**src/rtl/systolic_pkg.sv**
```systemverilog
// Shared definitions for the systolic datapath: default widths, the row-index
// width helper, the C row type and the C readout state encoding.
package systolic_pkg;

  localparam int DEF_BITS_AB = 8;
  localparam int DEF_BITS_C  = 16;
  localparam int DEF_DIM     = 8;

  // Width of a row index for a DIM x DIM array; never narrower than one bit.
  function automatic int rowbits(input int dim);
    return (dim > 1) ? $clog2(dim) : 1;
  endfunction

  // One full row of C at the default geometry, element c in bits [c*BITS_C +: BITS_C].
  typedef logic signed [DEF_DIM-1:0][DEF_BITS_C-1:0] c_row_t;

  typedef enum logic [1:0] {
    IDLE   = 2'd0,
    STREAM = 2'd1,
    FLUSH  = 2'd2
  } state_e;

endpackage

```
**src/rtl/memc_out_reg.sv**
```systemverilog
// Valid/ready output register for the C readout stream. Holds one captured row
// with its index and last flag; load captures a new row, clear retires the
// final row once it has been accepted.
module memc_out_reg #(
  parameter int DATA_W = 128,
  parameter int ROW_W  = 3
) (
  input  logic              clk,
  input  logic              rst_n,
  input  logic              load,
  input  logic              clear,
  input  logic [DATA_W-1:0] in_data,
  input  logic [ROW_W-1:0]  in_row,
  input  logic              in_last,
  output logic              out_valid,
  output logic [DATA_W-1:0] out_data,
  output logic [ROW_W-1:0]  out_row,
  output logic              out_last
);

  // Capture a row on load, drop valid on clear, otherwise hold everything.
  always_ff @(posedge clk or negedge rst_n) begin
    if (!rst_n) begin
      out_valid <= 1'b0;
      // NOTE: the data register is reset as well, so a reset mid-stream leaves no partial row visible.
      out_data  <= '0;
      out_row   <= '0;
      out_last  <= 1'b0;
    end else if (load) begin
      // NOTE: non-blocking assignments so every register samples pre-edge values.
      out_valid <= 1'b1;
      out_data  <= in_data;
      out_row   <= in_row;
      out_last  <= in_last;
    end else if (clear) begin
      out_valid <= 1'b0;
      out_last  <= 1'b0;
    end
  end

endmodule

```
**src/rtl/memc_reader.sv**
```systemverilog
// Reads the DIM x DIM C matrix out of the systolic array one row per cycle.
// The row pointer drives Crow directly; the array answers combinationally on
// Cout, and each row is captured into a valid/ready output register tagged
// with its index and a last flag. A one-cycle done pulse follows acceptance
// of the final row.
module memc_reader
  import systolic_pkg::*;
#(
  parameter  int BITS_C  = DEF_BITS_C,
  parameter  int DIM     = DEF_DIM,
  localparam int ROWBITS = rowbits(DIM)
) (
  input  logic                       clk,
  input  logic                       rst_n,
  input  logic                       start,
  output logic [ROWBITS-1:0]         Crow,
  input  logic signed [DIM*BITS_C-1:0] Cout,
  output logic                       out_valid,
  input  logic                       out_ready,
  output logic signed [DIM*BITS_C-1:0] out_data,
  output logic [ROWBITS-1:0]         out_row,
  output logic                       out_last,
  output logic                       busy,
  output logic                       done
);

  localparam logic [ROWBITS-1:0] LAST_ROW = ROWBITS'(DIM - 1);

  state_e             state_q, state_d;
  logic [ROWBITS-1:0] row_ptr_q, row_ptr_d;
  logic               done_d;
  logic               load;
  logic               clear;
  logic               at_last;

  assign at_last = (row_ptr_q == LAST_ROW);

  // State, row pointer and done pulse registers.
  always_ff @(posedge clk or negedge rst_n) begin
    if (!rst_n) begin
      state_q   <= IDLE;
      row_ptr_q <= '0;
      done      <= 1'b0;
    end else begin
      state_q   <= state_d;
      row_ptr_q <= row_ptr_d;
      done      <= done_d;
    end
  end

  // Next-state logic: walk the rows while the output register can take one,
  // then wait for the last row to be accepted before returning to IDLE.
  always_comb begin
    // NOTE: every output of this block gets a default first so no branch infers a latch.
    state_d   = state_q;
    row_ptr_d = row_ptr_q;
    load      = 1'b0;
    clear     = 1'b0;
    done_d    = 1'b0;
    unique case (state_q)
      IDLE: begin
        if (start) begin
          row_ptr_d = '0;
          state_d   = STREAM;
        end
      end
      STREAM: begin
        load = !out_valid || out_ready;
        if (load) begin
          if (at_last) state_d = FLUSH;
          else         row_ptr_d = row_ptr_q + ROWBITS'(1);
        end
      end
      FLUSH: begin
        if (out_valid && out_ready) begin
          clear     = 1'b1;
          row_ptr_d = '0;
          done_d    = 1'b1;
          state_d   = IDLE;
        end
      end
      default: begin
        state_d   = IDLE;
        row_ptr_d = '0;
      end
    endcase
  end

  // The array is addressed straight from the registered pointer, so Crow has
  // no combinational dependency on out_ready.
  assign Crow = row_ptr_q;
  assign busy = (state_q != IDLE);

  memc_out_reg #(
    .DATA_W (DIM * BITS_C),
    .ROW_W  (ROWBITS)
  ) u_out_reg (
    .clk       (clk),
    .rst_n     (rst_n),
    .load      (load),
    .clear     (clear),
    .in_data   (Cout),
    .in_row    (row_ptr_q),
    .in_last   (at_last),
    .out_valid (out_valid),
    .out_data  (out_data),
    .out_row   (out_row),
    .out_last  (out_last)
  );

endmodule

```
**config.mk**
```make
export PLATFORM = ihp-sg13g2
export DESIGN_NAME = memc_reader
export DESIGN_NICKNAME = d
export VERILOG_FILES = /design/src/rtl/systolic_pkg.sv /design/src/rtl/memc_out_reg.sv /design/src/rtl/memc_reader.sv
export SDC_FILE = /design/constraint.sdc
export NUM_CORES = 1
export LEC_CHECK = 0
export BUFFER_PORTS_ARGS = -buffer_cell sg13g2_buf_4
export CAP_MARGIN = 40
export CORE_MARGIN = 20
export CORE_UTILIZATION = 35
export DETAILED_ROUTE_END_ITERATION = 10
export PLACE_DENSITY = 0.65
export SLEW_MARGIN = 25
export SYNTH_ARGS = -nofsm -noshare
export SYNTH_HDL_FRONTEND = slang
export SYNTH_SLANG_ARGS = --single-unit
```
**constraint.sdc**
```tcl
create_clock -name clk -period 1.1 [get_ports clk]
set_clock_uncertainty 0.2 [all_clocks]
set_input_delay 0.055 -clock clk [delete_from_list [all_inputs] [get_ports clk]]
set_output_delay 0.055 -clock clk [all_outputs]
set_load 0.1 [all_outputs]
```
; Word level (Yosys, flattened, before mapping)
; Cells that the tools add are included.
[op_classes]
add_sub_neg = 1
eq_ne = 8
mux = 16
reduce_logical = 8
[ops]
columns = op, count
row1 = 2-to-1 mux 3 bit, 4
row2 = case mux 3 bit (3 select lines), 1
row3 = 2-to-1 mux 2 bit, 4
row4 = "!= test 2 bit, second input constant", 4
row5 = AND reduction 4 bit, 2
row6 = 2-to-1 mux 1 bit, 6
row7 = case mux 2 bit (3 select lines), 1
row8 = nonzero test 2 bit, 2
row9 = "adder 3 x 1 -> 3 bit, second input constant", 1
row10 = "equality test 3 bit, second input constant", 1
row11 = "equality test 2 x 1 -> 1 bit, second input constant", 1
row12 = "equality test 2 bit, second input constant", 1
row13 = zero test 2 bit, 1
row14 = "!= test 2 x 1 -> 1 bit, second input constant", 1
row15 = logical AND 1 bit, 1
row16 = zero test 1 bit, 1
row17 = logical OR 1 bit, 1
[word_totals]
regBits = 139
input_bits = 132
output_inout_bits = 138
word_cells = 40

; Logic depth before layout (Yosys ltp)
; Gate-level depths: netlist (run 1).
[depth]
depth_word = 5
depth_mapped = 6
mapped_depth_nobuf = 4

; Cells and area by module
; From an unflattened synthesis (run 1), not the netlist that was laid out.
[unflattened]
cells_unflattened = 320
area_unflattened_um2 = 10037.2
[by_module_without_submodules]
columns = mod, instances, cells_each, area_per_inst_um2
row1 = memc_out_reg, 1, 284, 9471.2
row2 = memc_reader, 1, 36, 566.0

; Worst setup path before layout (run 1)
; OpenSTA, ideal clock, no wires.
[synth_path]
path_kind = register -> register
from = register u_out_reg.out_valid
to = register u_out_reg.out_data[0]
arrival_ps = 1039
slack_ps = -260
stages_incl_launch_ff = 7
path_buffers = 2
cell_sequence = dfrbpq_1 -> inv_1 -> nor2_2 -> nor2_2 -> buf_8 -> buf_8 -> mux2_1
[synth_via]
elab_chain_cells = 3
[synth_lines]
columns = element, line
row1 = from (decl), memc_out_reg.sv:15  ; output logic out_valid,
row2 = from (signal assigned), memc_out_reg.sv:24  ; out_valid <= 1'b0;
row3 = from (signal assigned), memc_out_reg.sv:31  ; out_valid <= 1'b1;
row4 = from (signal assigned), memc_out_reg.sv:36  ; out_valid <= 1'b0;
row5 = zero test 1 bit, memc_reader.sv:68  ; load = !out_valid || out_ready;
row6 = logical OR 1 bit, memc_reader.sv:68
row7 = 2-to-1 mux 1 bit, memc_reader.sv:60  ; unique case (state_q)
row8 = to (signal assigned), memc_out_reg.sv:32  ; out_data <= in_data;
row9 = to (decl), memc_out_reg.sv:16  ; output logic [DATA_W-1:0] out_data,
; No other way between the ends.
; A chain may end at the register's enable or synchronous reset.

; Final worst setup path (run 1)
[layout_path]
from = register state_q[0]
to = output busy
[layout_via]
elab_chain_cells = 1
[layout_lines]
columns = element, line
row1 = from (decl), memc_reader.sv:29  ; state_e state_q, state_d;
row2 = from (signal assigned), memc_reader.sv:45  ; state_q <= state_d;
row3 = nonzero test 2 bit, memc_reader.sv:92  ; assign busy = (state_q != IDLE);
row4 = to (decl), memc_reader.sv:23  ; output logic busy,
; No other way between the ends.

==> results.json, run 1 <==
{
  "post-route-util": 0.675,
  "global_route_wire_length_before_repair_mm": 41.3,
  "internal_power_mw": 18.5,
  "peak_fanout_along_the_critical_path": 2,
  "fanout_violations": 1,
  "signed_area_change_from_the_synthesized_netlist_to_the_final_layout_pct": 86.8,
  "timing.final.setup_violations": 78,
  "synth_fp_nets": 453,
  "final.fill_count": 1066,
  "taps": 0,
  "grt_usage": 0.0878,
  "cp_data_arrival_time_ns": 0.89,
  "final_layout_size_suffix_gt1_frac": 0.441,
  "upper_clock_frequency_limit_ghz": 0.876,
  "vias_per_cell": 5.29,
  "ir_drop_mv": 50.6,
  "num_io_pins": 270,
  "chipHeight_um": 208,
  "yosysWarnings": 1,
  "dieArea_um2": 43200,
  "clock_tree_from_tritoncts": "built",
  "fraction_of_power_consumed_by_the_clock_network": 0.205,
  "cts-root-to-sink-buffers": 3,
  "layout.cells.most_common_list": "sg13g2_buf_4 (272), sg13g2_dfrbpq_1 (133), sg13g2_mux2_1 (131), sg13g2_dlygate4sd3_1 (131), sg13g2_buf_8 (45)",
  "run_status": "finished with violations",
  "power_switching_share": 0.381,
  "initial_utilization": 0.362,
  "cts_made_buffers": 49,
  "row_count": 43,
  "setup_repair_after_global_routing_missed_its_margin": "true",
  "power_frac_comb": 0.449,
  "tightest_slew_ns": 0.235,
  "placedInstanceArea_um2": 14100,
  "grt_overflow_total": 0,
  "clkSlewWorstSetupHoldPaths_ns": 0.03,
  "timing.max_cap.violations": 0,
  "final_critical_path_setup_slack_ns": -0.0419,
  "relSlewSlack": 0.906,
  "port_buffers": 269,
  "drt-total-wl_mm": 28.8,
  "fin_max_slew_vios": 0,
  "numClockSinks": 139,
  "antenna_cells": 0,
  "worstSetupEndpointType": "output port",
  "place.detailed.hpwl_mm": 19.9,
  "core_area_um2": 27200,
  "ys_seq_elements": 139,
  "total_leakage_power_nw": 808,
  "largest_net_degree_at_the_start_of_global_routing": 17,
  "p_seq_frac": 0.346,
  "total_power_per_unit_cell_area_nw_per_um2": 1630,
  "first_global_vias": 5107,
  "design.final.nets": 960,
  "path_class": "reg2out",
  "post-route-period-util": 1.04,
  "drcViolationCount": 0,
  "ctsHtreeMaxLevel": 5,
  "gp_congestion": 0.591,
  "drt-pass1-iter-count": 4,
  "synth_cell_types": 16,
  "report.final.hold_viol_count": 0,
  "synth.avg_cell_area_um2": 30.7,
  "synth.cell_area_um2": 9850,
  "wl_per_cell_um": 34.4,
  "cp.required_ns": 0.84,
  "dr.first_iter.drc_count": 141,
  "critPathLaunchType": "flip-flop",
  "final_period_minus_worst_setup_slack_ns": 1.14,
  "violations": "max-fanout violations, negative setup slack",
  "clk_latency_ns": 0.36,
  "switchingPower_mw": 11.4,
  "synth_cells": 321,
  "via_count": 4426,
  "final_common_cell": "sg13g2_buf_4",
  "cts.root.buffer_cell": "sg13g2_buf_8",
  "min_path_type": "in2reg",
  "synth.yosys.seq_area_share": 0.692,
  "finish.instance_area_um2": 18400,
  "die_x_um": 208,
  "route.antenna.remaining_nets": 0,
  "grt_antenna_before_repair": 0
}
## cell families (layout without fill, tap and decap cells)
| family | after synthesis | after routing | synth area share |
|---|---|---|---|
| AOI/OAI and AO/OA | 9 | 9 | 0.00883 |
| buffers and inverters | 20 | 536 | 0.0374 |
| DFF | 139 | 139 | 0.692 |
| muxes | 131 | 131 | 0.241 |
| and+or+nand+nor | 22 | 22 | 0.0208 |
## power groups by stage
stage	Clock, mW	Combinational (mW)	Sequential [mW]
finish	6.14	13.4	10.4
global route	6.47	13.8	10.5
CTS	6.20	13.4	10.4
detailed placement	0	12.5	10.4
global placement	0	12.5	10.3
floorplan	0	2.27	17.0
## cell type report
| type | count | area [um^2] | area share |
|---|---|---|---|
| Timing Repair Buffer | 470 | 7280 | 0.396 |
| Sequential cell | 139 | 6820 | 0.371 |
| Multi-Input combinational cell | 162 | 2670 | 0.145 |
| Clock buffer | 49 | 1500 | 0.0818 |
| Clock inverter | 11 | 59.9 | 0.00326 |
| Inverter | 6 | 52.6 | 0.00286 |
## layer usage
| layer | share of wire | GRT usage | vias to the layer above | routed length, um |
|---|---|---|---|---|
| Metal1 | - | - | 2280 | - |
| Metal2 | 0.56 | 0.224 | 2110 | 16100 |
| Metal3 | 0.43 | 0.134 | 36 | 12300 |
| Metal4 | 0.014 | 0.00416 | 0 | 409 |
| Metal5 | 0 | 0 | - | 0 |
## registers in the layout, summed over array words and instances (netlist names)
| name | flops |
|---|---|
| state_q | 2 |
| u_out_reg.out_valid | 1 |
| done | 1 |
| u_out_reg.out_row | 3 |
| u_out_reg.out_data | 128 |
| Crow | 3 |
| u_out_reg.out_last | 1 |
## metrics by stage
step                      cells  setup TNS (ns)  power [mW]  worst slack, ns  hold WS (ns)
after global routing        837           -5.94        30.8          -0.0905        0.0386
after global placement      637           -3.60        22.8          -0.0754        0.0496
after floorplan             321           -8.60        19.2          -0.0747       -0.0480
after CTS                   836           -1.76        29.9          -0.0513        0.0377
after detailed placement    637           -4.35        22.9          -0.0949        0.0502
final                       837           -1.30        29.9          -0.0419        0.0602
## repair_timing
| action | in CTS | in global routing |
|---|---|---|
| hold buffers | 131 | 0 |
| endpoints found under the setup margin | 116 | 126 |
| hold endpoints to repair | 169 | 0 |
| resized for setup | 37 | 9 |
| setup buffers | 8 | 1 |
| pin swaps | 1 | 3 |
## Yosys cell counts (all sizes together)
cell type	n	share of area
a21oi	2	0.0018
o21ai	4	0.0037
nand2b	3	0.0028
a22oi	3	0.0033
buf	14	0.034
nand3	7	0.0064
nor2	5	0.0048
dfrbpq	139	0.69
inv	6	0.0039
nand2	4	0.0037
mux2	131	0.24
and3	1	0.0013
nor3	2	0.0018
## path summary, 6_finish.rpt
path / startpoint / end / slack (ns) / cells past startpoint
max in group asynchronous: rst_n / u_out_reg.out_data[102]$_DFFE_PN0P_ / 0.17 / 4
min reg2reg: u_out_reg.out_data[121]$_DFFE_PN0P_ / u_out_reg.out_data[121]$_DFFE_PN0P_ / 0.12 / 1
max: state_q[0]$_DFFE_PN0P_ / busy / -0.04 / 5
min: Cout[66] / u_out_reg.out_data[66]$_DFFE_PN0P_ / 0.06 / 3
max reg2reg: state_q[1]$_DFFE_PN0P_ / u_out_reg.out_data[122]$_DFFE_PN0P_ / -0.03 / 7
min in group asynchronous: rst_n / u_out_reg.out_data[106]$_DFFE_PN0P_ / 0.17 / 3
## critical path, stage by stage, from the launching register on
cell             delay [ns]
sg13g2_dfrbpq_2        0.19
sg13g2_buf_8           0.08
sg13g2_inv_8           0.02
sg13g2_buf_8           0.06
sg13g2_nand2_2         0.05
sg13g2_buf_8           0.11
Note: power is estimated with default switching activity, not from simulation.
==> run 2: changes to the inputs <==
--- a/config.mk
+++ b/config.mk
@@ -10,7 +10,6 @@
 export CORE_MARGIN = 20
 export CORE_UTILIZATION = 35
 export DETAILED_ROUTE_END_ITERATION = 10
-export PLACE_DENSITY = 0.65
 export SLEW_MARGIN = 25
 export SYNTH_ARGS = -nofsm -noshare
 export SYNTH_HDL_FRONTEND = slang
==> constraint.sdc (replaced) <==
create_clock -name clk -period 1.4 [get_ports clk]
set_clock_uncertainty 0.2 [all_clocks]
set_input_delay 0.07 -clock clk [delete_from_list [all_inputs] [get_ports clk]]
set_output_delay 0.07 -clock clk [all_outputs]
set_load 0.1 [all_outputs]
==> run 2 against run 1 <==
  * The run ends with max-fanout violations unresolved
  * Total power down 23%
  * Sequential share of layout area rose by 1.3 points
  * Sequential power shrank 22%
  * Wire length fell by 2.0%
  * Die area unchanged
  * Combinational power decreased by 25%
  * Critical path type is now reg2reg
==> results.json, run 2 (synthesized netlist as in run 1, its figures left out) <==
{
  "run_status": "finished with violations",
  "drt-pass1-iter-count": 4,
  "final_period_minus_worst_setup_slack_ns": 1.36,
  "total_leakage_power_nw": 824,
  "regToRegStartpoint": "u_out_reg.out_valid$_DFFE_PN0P_",
  "rrSetupSlack_ns": 0.04,
  "timing.rr.end": "u_out_reg.out_data[115]$_DFFE_PN0P_",
  "place.detailed.hpwl_mm": 20.0,
  "worst_setup_slack_post_dpl_ns": 0.117,
  "max_flop_register": "u_out_reg.out_data",
  "internal_power_mw": 14.1,
  "numClockSinks": 139,
  "initial_utilization": 0.362,
  "taps": 0,
  "upper_clock_frequency_limit_ghz": 0.738,
  "timing.hold.worst_path_depth": 3,
  "row_count": 43,
  "critPathLaunchType": "flip-flop",
  "global_route_wire_length_before_repair_mm": 40.6,
  "peak_fanout_along_the_critical_path": 6,
  "drt-total-wl_mm": 28.2,
  "total_power_mw": 23.0,
  "holdWs_ns": 0.0777,
  "numPlacedInstances": 624,
  "total_power_per_unit_cell_area_nw_per_um2": 1300,
  "cts_made_buffers": 49,
  "ctsHtreeMaxLevel": 5,
  "fanout_violations": 1,
  "power_switching_share": 0.386,
  "dr.first_iter.drc_count": 173,
  "finalSetupTns_ns": 0,
  "worstSetupEndpointType": "flip-flop",
  "dieArea_um2": 43200,
  "final_layout_size_suffix_gt1_frac": 0.427,
  "vias_per_cell": 5.39,
  "design.final.nets": 945,
  "final_common_cell": "sg13g2_buf_4",
  "largest_net_degree_at_the_start_of_global_routing": 17,
  "port_buffers": 269,
  "clk_latency_ns": 0.36,
  "timing.final.setup_violations": 0,
  "path_class": "reg2reg",
  "r2r_cells": 6,
  "grt_antenna_before_repair": 0,
  "chipHeight_um": 208,
  "finish.instance_area_um2": 17700,
  "final_critical_path_setup_slack_ns": 0.0443,
  "signed_area_change_from_the_synthesized_netlist_to_the_final_layout_pct": 80.1,
  "post-route-period-util": 0.968,
  "grt_overflow_total": 0,
  "report.final.hold_viol_count": 0,
  "post-route-util": 0.651,
  "p_seq_frac": 0.354,
  "grt_usage": 0.0866,
  "wl_per_cell_um": 34.3,
  "drcViolationCount": 0,
  "violations": "max-fanout violations",
  "timing.max_cap.violations": 0,
  "switchingPower_mw": 8.87,
  "clkSlewWorstSetupHoldPaths_ns": 0.02,
  "die_x_um": 208,
  "cts-root-to-sink-buffers": 3,
  "antenna_cells": 0,
  "route.antenna.remaining_nets": 0,
  "power_frac_comb": 0.436,
  "worstHoldStart": "Cout[101]",
  "via_count": 4427,
  "fin_max_slew_vios": 0,
  "gp_congestion": 0.573,
  "first_global_vias": 4938,
  "min_delay_worst_endpoint": "u_out_reg.out_data[101]$_DFFE_PN0P_",
  "clock_tree_from_tritoncts": "built",
  "fraction_of_power_consumed_by_the_clock_network": 0.210,
  "relSlewSlack": 0.907,
  "placedInstanceArea_um2": 14000,
  "cp.required_ns": 1.45,
  "largest_register_ff_count": 128,
  "core_area_um2": 27200,
  "num_io_pins": 270,
  "min_path_type": "in2reg",
  "cp_data_arrival_time_ns": 1.40,
  "ir_drop_mv": 14.0,
  "final.fill_count": 1137,
  "layout.cells.most_common_list": "sg13g2_buf_4 (271), sg13g2_dfrbpq_1 (138), sg13g2_dlygate4sd3_1 (133)",
  "cts.root.buffer_cell": "sg13g2_buf_8",
  "stdcell_count": 822,
  "tightest_slew_ns": 0.234
}
-- run 2: cell types whose count changed in the layout (fill, tap and decap cells not counted), sizes merged --
cell / before / now
buf: 388 / 371
dlygate4sd3: 131 / 133
-- run 2: power by group through the flow --
stage / clock [mW] / combinational, mW / sequential, mW
floorplan: 0 / 1.75 / 13.3
global placement: 0 / 9.65 / 8.12
detailed placement: 0 / 9.68 / 8.15
CTS: 4.89 / 9.97 / 8.13
global route: 5.09 / 10.3 / 8.28
finish: 4.83 / 10.0 / 8.14
-- run 2: metal layers --
| metal | global-route usage | vias to the layer above | wire length [um] |
|---|---|---|---|
| Metal1 | - | 2254 | - |
| Metal2 | 0.229 | 2140 | 16200 |
| Metal3 | 0.129 | 33 | 11800 |
| Metal4 | 0 | 0 | 210 |
| Metal5 | 0 | - | 0 |
-- run 2: area by class of cell --
class | instances | area (um^2) | share of cell area
Clock buffer | 49 | 1500 | 0.0848
Clock inverter | 11 | 59.9 | 0.00338
Inverter | 6 | 39.9 | 0.00225
Multi-Input combinational cell | 162 | 2670 | 0.151
Sequential cell | 139 | 6810 | 0.384
Timing Repair Buffer | 455 | 6650 | 0.375
-- run 2: how the worst max path moves through the flow --
stage | from | to | cells past startpoint
after floorplan | u_out_reg.out_valid$_DFFE_PN0P_ | u_out_reg.out_data[0]$_DFFE_PN0P_ | 6
after detailed placement | u_out_reg.out_valid$_DFFE_PN0P_ | u_out_reg.out_data[22]$_DFFE_PN0P_ | 6
final | u_out_reg.out_valid$_DFFE_PN0P_ | u_out_reg.out_data[115]$_DFFE_PN0P_ | 6
after CTS | state_q[0]$_DFFE_PN0P_ | u_out_reg.out_data[115]$_DFFE_PN0P_ | 5
after global placement | state_q[0]$_DFFE_PN0P_ | u_out_reg.out_data[20]$_DFFE_PN0P_ | 5
after global routing | u_out_reg.out_valid$_DFFE_PN0P_ | u_out_reg.out_data[115]$_DFFE_PN0P_ | 6
-- run 2: timing repair --
| item | in CTS | in global routing |
|---|---|---|
| resized for setup | 0 | 2 |
| setup endpoints to repair | 0 | 2 |
| endpoints found under the hold margin | 180 | 0 |
| setup buffers | 0 | 5 |
| hold buffers | 133 | 0 |
-- run 2: critical path, cell delays in order (launching register included) --
cell and delay, ns:
sg13g2_dfrbpq_1 0.21, sg13g2_inv_2 0.05, sg13g2_nor2_2 0.04, sg13g2_nor2_2 0.10
sg13g2_buf_8 0.11, sg13g2_mux2_1 0.15, sg13g2_dlygate4sd3_1 0.38
==> run 3: changes to the inputs <==
--- a/config.mk
+++ b/config.mk
@@ -10,6 +10,7 @@
 export CORE_MARGIN = 20
 export CORE_UTILIZATION = 35
 export DETAILED_ROUTE_END_ITERATION = 10
+export SETUP_SLACK_MARGIN = 0.05
 export SLEW_MARGIN = 25
 export SYNTH_ARGS = -nofsm -noshare
 export SYNTH_HDL_FRONTEND = slang
==> run 3 against run 2 <==
  * The run still ends with max-fanout violations unresolved
  * Setup slack improved by 0.053 ns
  * Final cell count increased by 0.12%
  * Die area unchanged
  * Design area decreased by 0.19%
  * Sequential share of layout area increased by 0.075 points
  * Total power about the same
  * Register-to-register slack improved by 0.05 ns
  * Fmax increased by 4.1%
  * Critical path type unchanged
==> results.json, run 3 (synthesized netlist as in run 1, its figures left out) <==
{
  "switchingPower_mw": 8.89,
  "cts.root.buffer_cell": "sg13g2_buf_8",
  "place.detailed.hpwl_mm": 20.0,
  "cp_data_arrival_time_ns": 1.35,
  "violations": "max-fanout violations",
  "fanout_violations": 1,
  "critical_path_cell_sequence": "nand3_1 -> nor3_2 -> nor2_1 -> dlygate4sd3_1",
  "clock_tree_from_tritoncts": "built",
  "fin_max_slew_vios": 0,
  "cp.required_ns": 1.45,
  "run_status": "finished with violations",
  "post-route-period-util": 0.930,
  "timing.hold.worst_path_depth": 3,
  "max_flop_register": "u_out_reg.out_data",
  "timing.final.setup_violations": 0,
  "dr.first_iter.drc_count": 142,
  "path_class": "reg2reg",
  "antenna_cells": 0,
  "post-route-util": 0.650,
  "rrSetupSlack_ns": 0.1,
  "internal_power_mw": 14.1,
  "worstSetupEndpointType": "flip-flop",
  "power_frac_comb": 0.434,
  "worstHoldStart": "Cout[19]",
  "die_x_um": 208,
  "route.antenna.remaining_nets": 0,
  "grt_antenna_before_repair": 0,
  "ctsHtreeMaxLevel": 5,
  "fraction_of_power_consumed_by_the_clock_network": 0.211,
  "timing.rr.end": "state_q[0]$_DFFE_PN0P_",
  "report.final.hold_viol_count": 0,
  "upper_clock_frequency_limit_ghz": 0.768,
  "relSlewSlack": 0.906,
  "largest_register_ff_count": 128,
  "path_delay_family": "buffers and inverters",
  "grt_overflow_total": 0,
  "wl_per_cell_um": 34.5,
  "dieArea_um2": 43200,
  "first_global_vias": 4973,
  "num_io_pins": 270,
  "r2r_cells": 4,
  "finalSetupTns_ns": 0,
  "taps": 0,
  "signed_area_change_from_the_synthesized_netlist_to_the_final_layout_pct": 79.7,
  "global_route_wire_length_before_repair_mm": 40.9,
  "final_critical_path_setup_slack_ns": 0.0974,
  "cts_made_buffers": 49,
  "row_count": 43,
  "layout.cells.most_common_list": "sg13g2_buf_4 (269), sg13g2_dfrbpq_1 (138), sg13g2_dlygate4sd3_1 (132)",
  "metal4_wl_um": 197,
  "min_path_type": "in2reg",
  "clkSlewWorstSetupHoldPaths_ns": 0.03,
  "final_period_minus_worst_setup_slack_ns": 1.30,
  "total_power_per_unit_cell_area_nw_per_um2": 1300,
  "drcViolationCount": 0,
  "drt-pass1-iter-count": 4,
  "final.fill_count": 1151,
  "critPathLaunchType": "flip-flop",
  "cp.buffers_inverters": 1,
  "final_layout_size_suffix_gt1_frac": 0.418,
  "drt-total-wl_mm": 28.4,
  "initial_utilization": 0.362,
  "setup_repair_after_global_routing_missed_its_margin": "true",
  "clk_latency_ns": 0.37,
  "power_switching_share": 0.387,
  "port_buffers": 269,
  "delay_of_the_slowest_cell_on_the_worst_path_ns": 0.38,
  "vias_per_cell": 5.38,
  "min_delay_worst_endpoint": "u_out_reg.out_data[19]$_DFFE_PN0P_",
  "via_count": 4424,
  "regToRegStartpoint": "Crow[0]$_DFFE_PN0P_",
  "critical_path.slowest_cell": "sg13g2_dlygate4sd3_1",
  "final_common_cell": "sg13g2_buf_4",
  "gp_congestion": 0.580,
  "timing.max_cap.violations": 0,
  "numClockSinks": 139,
  "cts-root-to-sink-buffers": 3,
  "largest_net_degree_at_the_start_of_global_routing": 17,
  "worst_setup_slack_post_dpl_ns": 0.102,
  "tightest_slew_ns": 0.235,
  "design.final.nets": 946,
  "metal3_length_mm": 11.6,
  "p_seq_frac": 0.354,
  "ir_drop_mv": 14.4,
  "metal2_length_mm": 16.6,
  "chipHeight_um": 208,
  "grt_usage": 0.0876,
  "total_leakage_power_nw": 823,
  "core_area_um2": 27200,
  "peak_fanout_along_the_critical_path": 7
}
[run 3: cell types whose count changed in the layout (fill, tap and decap cells not counted), sizes merged]
cell / before / now
dlygate4sd3: 133 / 132
buf: 371 / 373
[run 3: through the flow]
step / cells / cell area [um^2] / hold slack (ns) / power [mW]
finish: 823 / 17700 / 0.0750 / 23.0
global route: 823 / 17700 / 0.0469 / 23.6
CTS: 820 / 17700 / 0.0460 / 22.9
detailed placement: 628 / 13900 / 0.0654 / 17.8
global placement: 628 / 13900 / 0.0647 / 17.7
floorplan: 321 / 9850 / -0.0330 / 15.1
[run 3: worst min-delay path: stages]
cell and delay [ns]:
sg13g2_dlygate4sd3_1 0.36, sg13g2_buf_4 0.08, sg13g2_mux2_1 0.10
[run 3: what timing repair did]
item                                   4_1_cts  5_1_grt
setup endpoints to repair                    0        4
gates resized for setup                      0        2
setup buffers                                0        3
endpoints found under the hold margin      164        0
hold buffers                               132        0
[run 3: layout make-up]
cell class | instances | area, um^2 | area share
sequential | 139 | 6810 | 0.385
timing repair buffer | 456 | 6610 | 0.373
multi-input combinational | 162 | 2680 | 0.151
clock buffer | 49 | 1500 | 0.0850
clock inverter | 11 | 59.9 | 0.00338
inverter | 6 | 38.1 | 0.00215
[run 3: power groups by stage]
stage	Sequential, mW	Clock [mW]	Combinational, mW
floorplan	13.3	0	1.75
global placement	8.11	0	9.63
detailed placement	8.14	0	9.69
CTS	8.12	4.86	9.96
global route	8.27	5.10	10.2
finish	8.14	4.85	9.98
[run 3: worst max-delay path by stage]
| stage | startpoint | to | cells after the start |
|---|---|---|---|
| after floorplan | Crow[0]$_DFFE_PN0P_ | u_out_reg.out_last$_DFFE_PN0P_ | 3 |
| after global placement | state_q[1]$_DFFE_PN0P_ | u_out_reg.out_data[58]$_DFFE_PN0P_ | 7 |
| after detailed placement | state_q[1]$_DFFE_PN0P_ | u_out_reg.out_data[55]$_DFFE_PN0P_ | 7 |
| after CTS | Crow[0]$_DFFE_PN0P_ | state_q[0]$_DFFE_PN0P_ | 4 |
| after global routing | Crow[0]$_DFFE_PN0P_ | state_q[0]$_DFFE_PN0P_ | 4 |
| final | Crow[0]$_DFFE_PN0P_ | state_q[0]$_DFFE_PN0P_ | 4 |
[run 3: routing by layer]
layer,share of wire,GRT usage,vias to the layer above
Metal2,0.58,0.237,2126
Metal5,0,0,-
Metal3,0.41,0.126,40
Metal4,0.0069,0,0
Metal1,-,-,2258
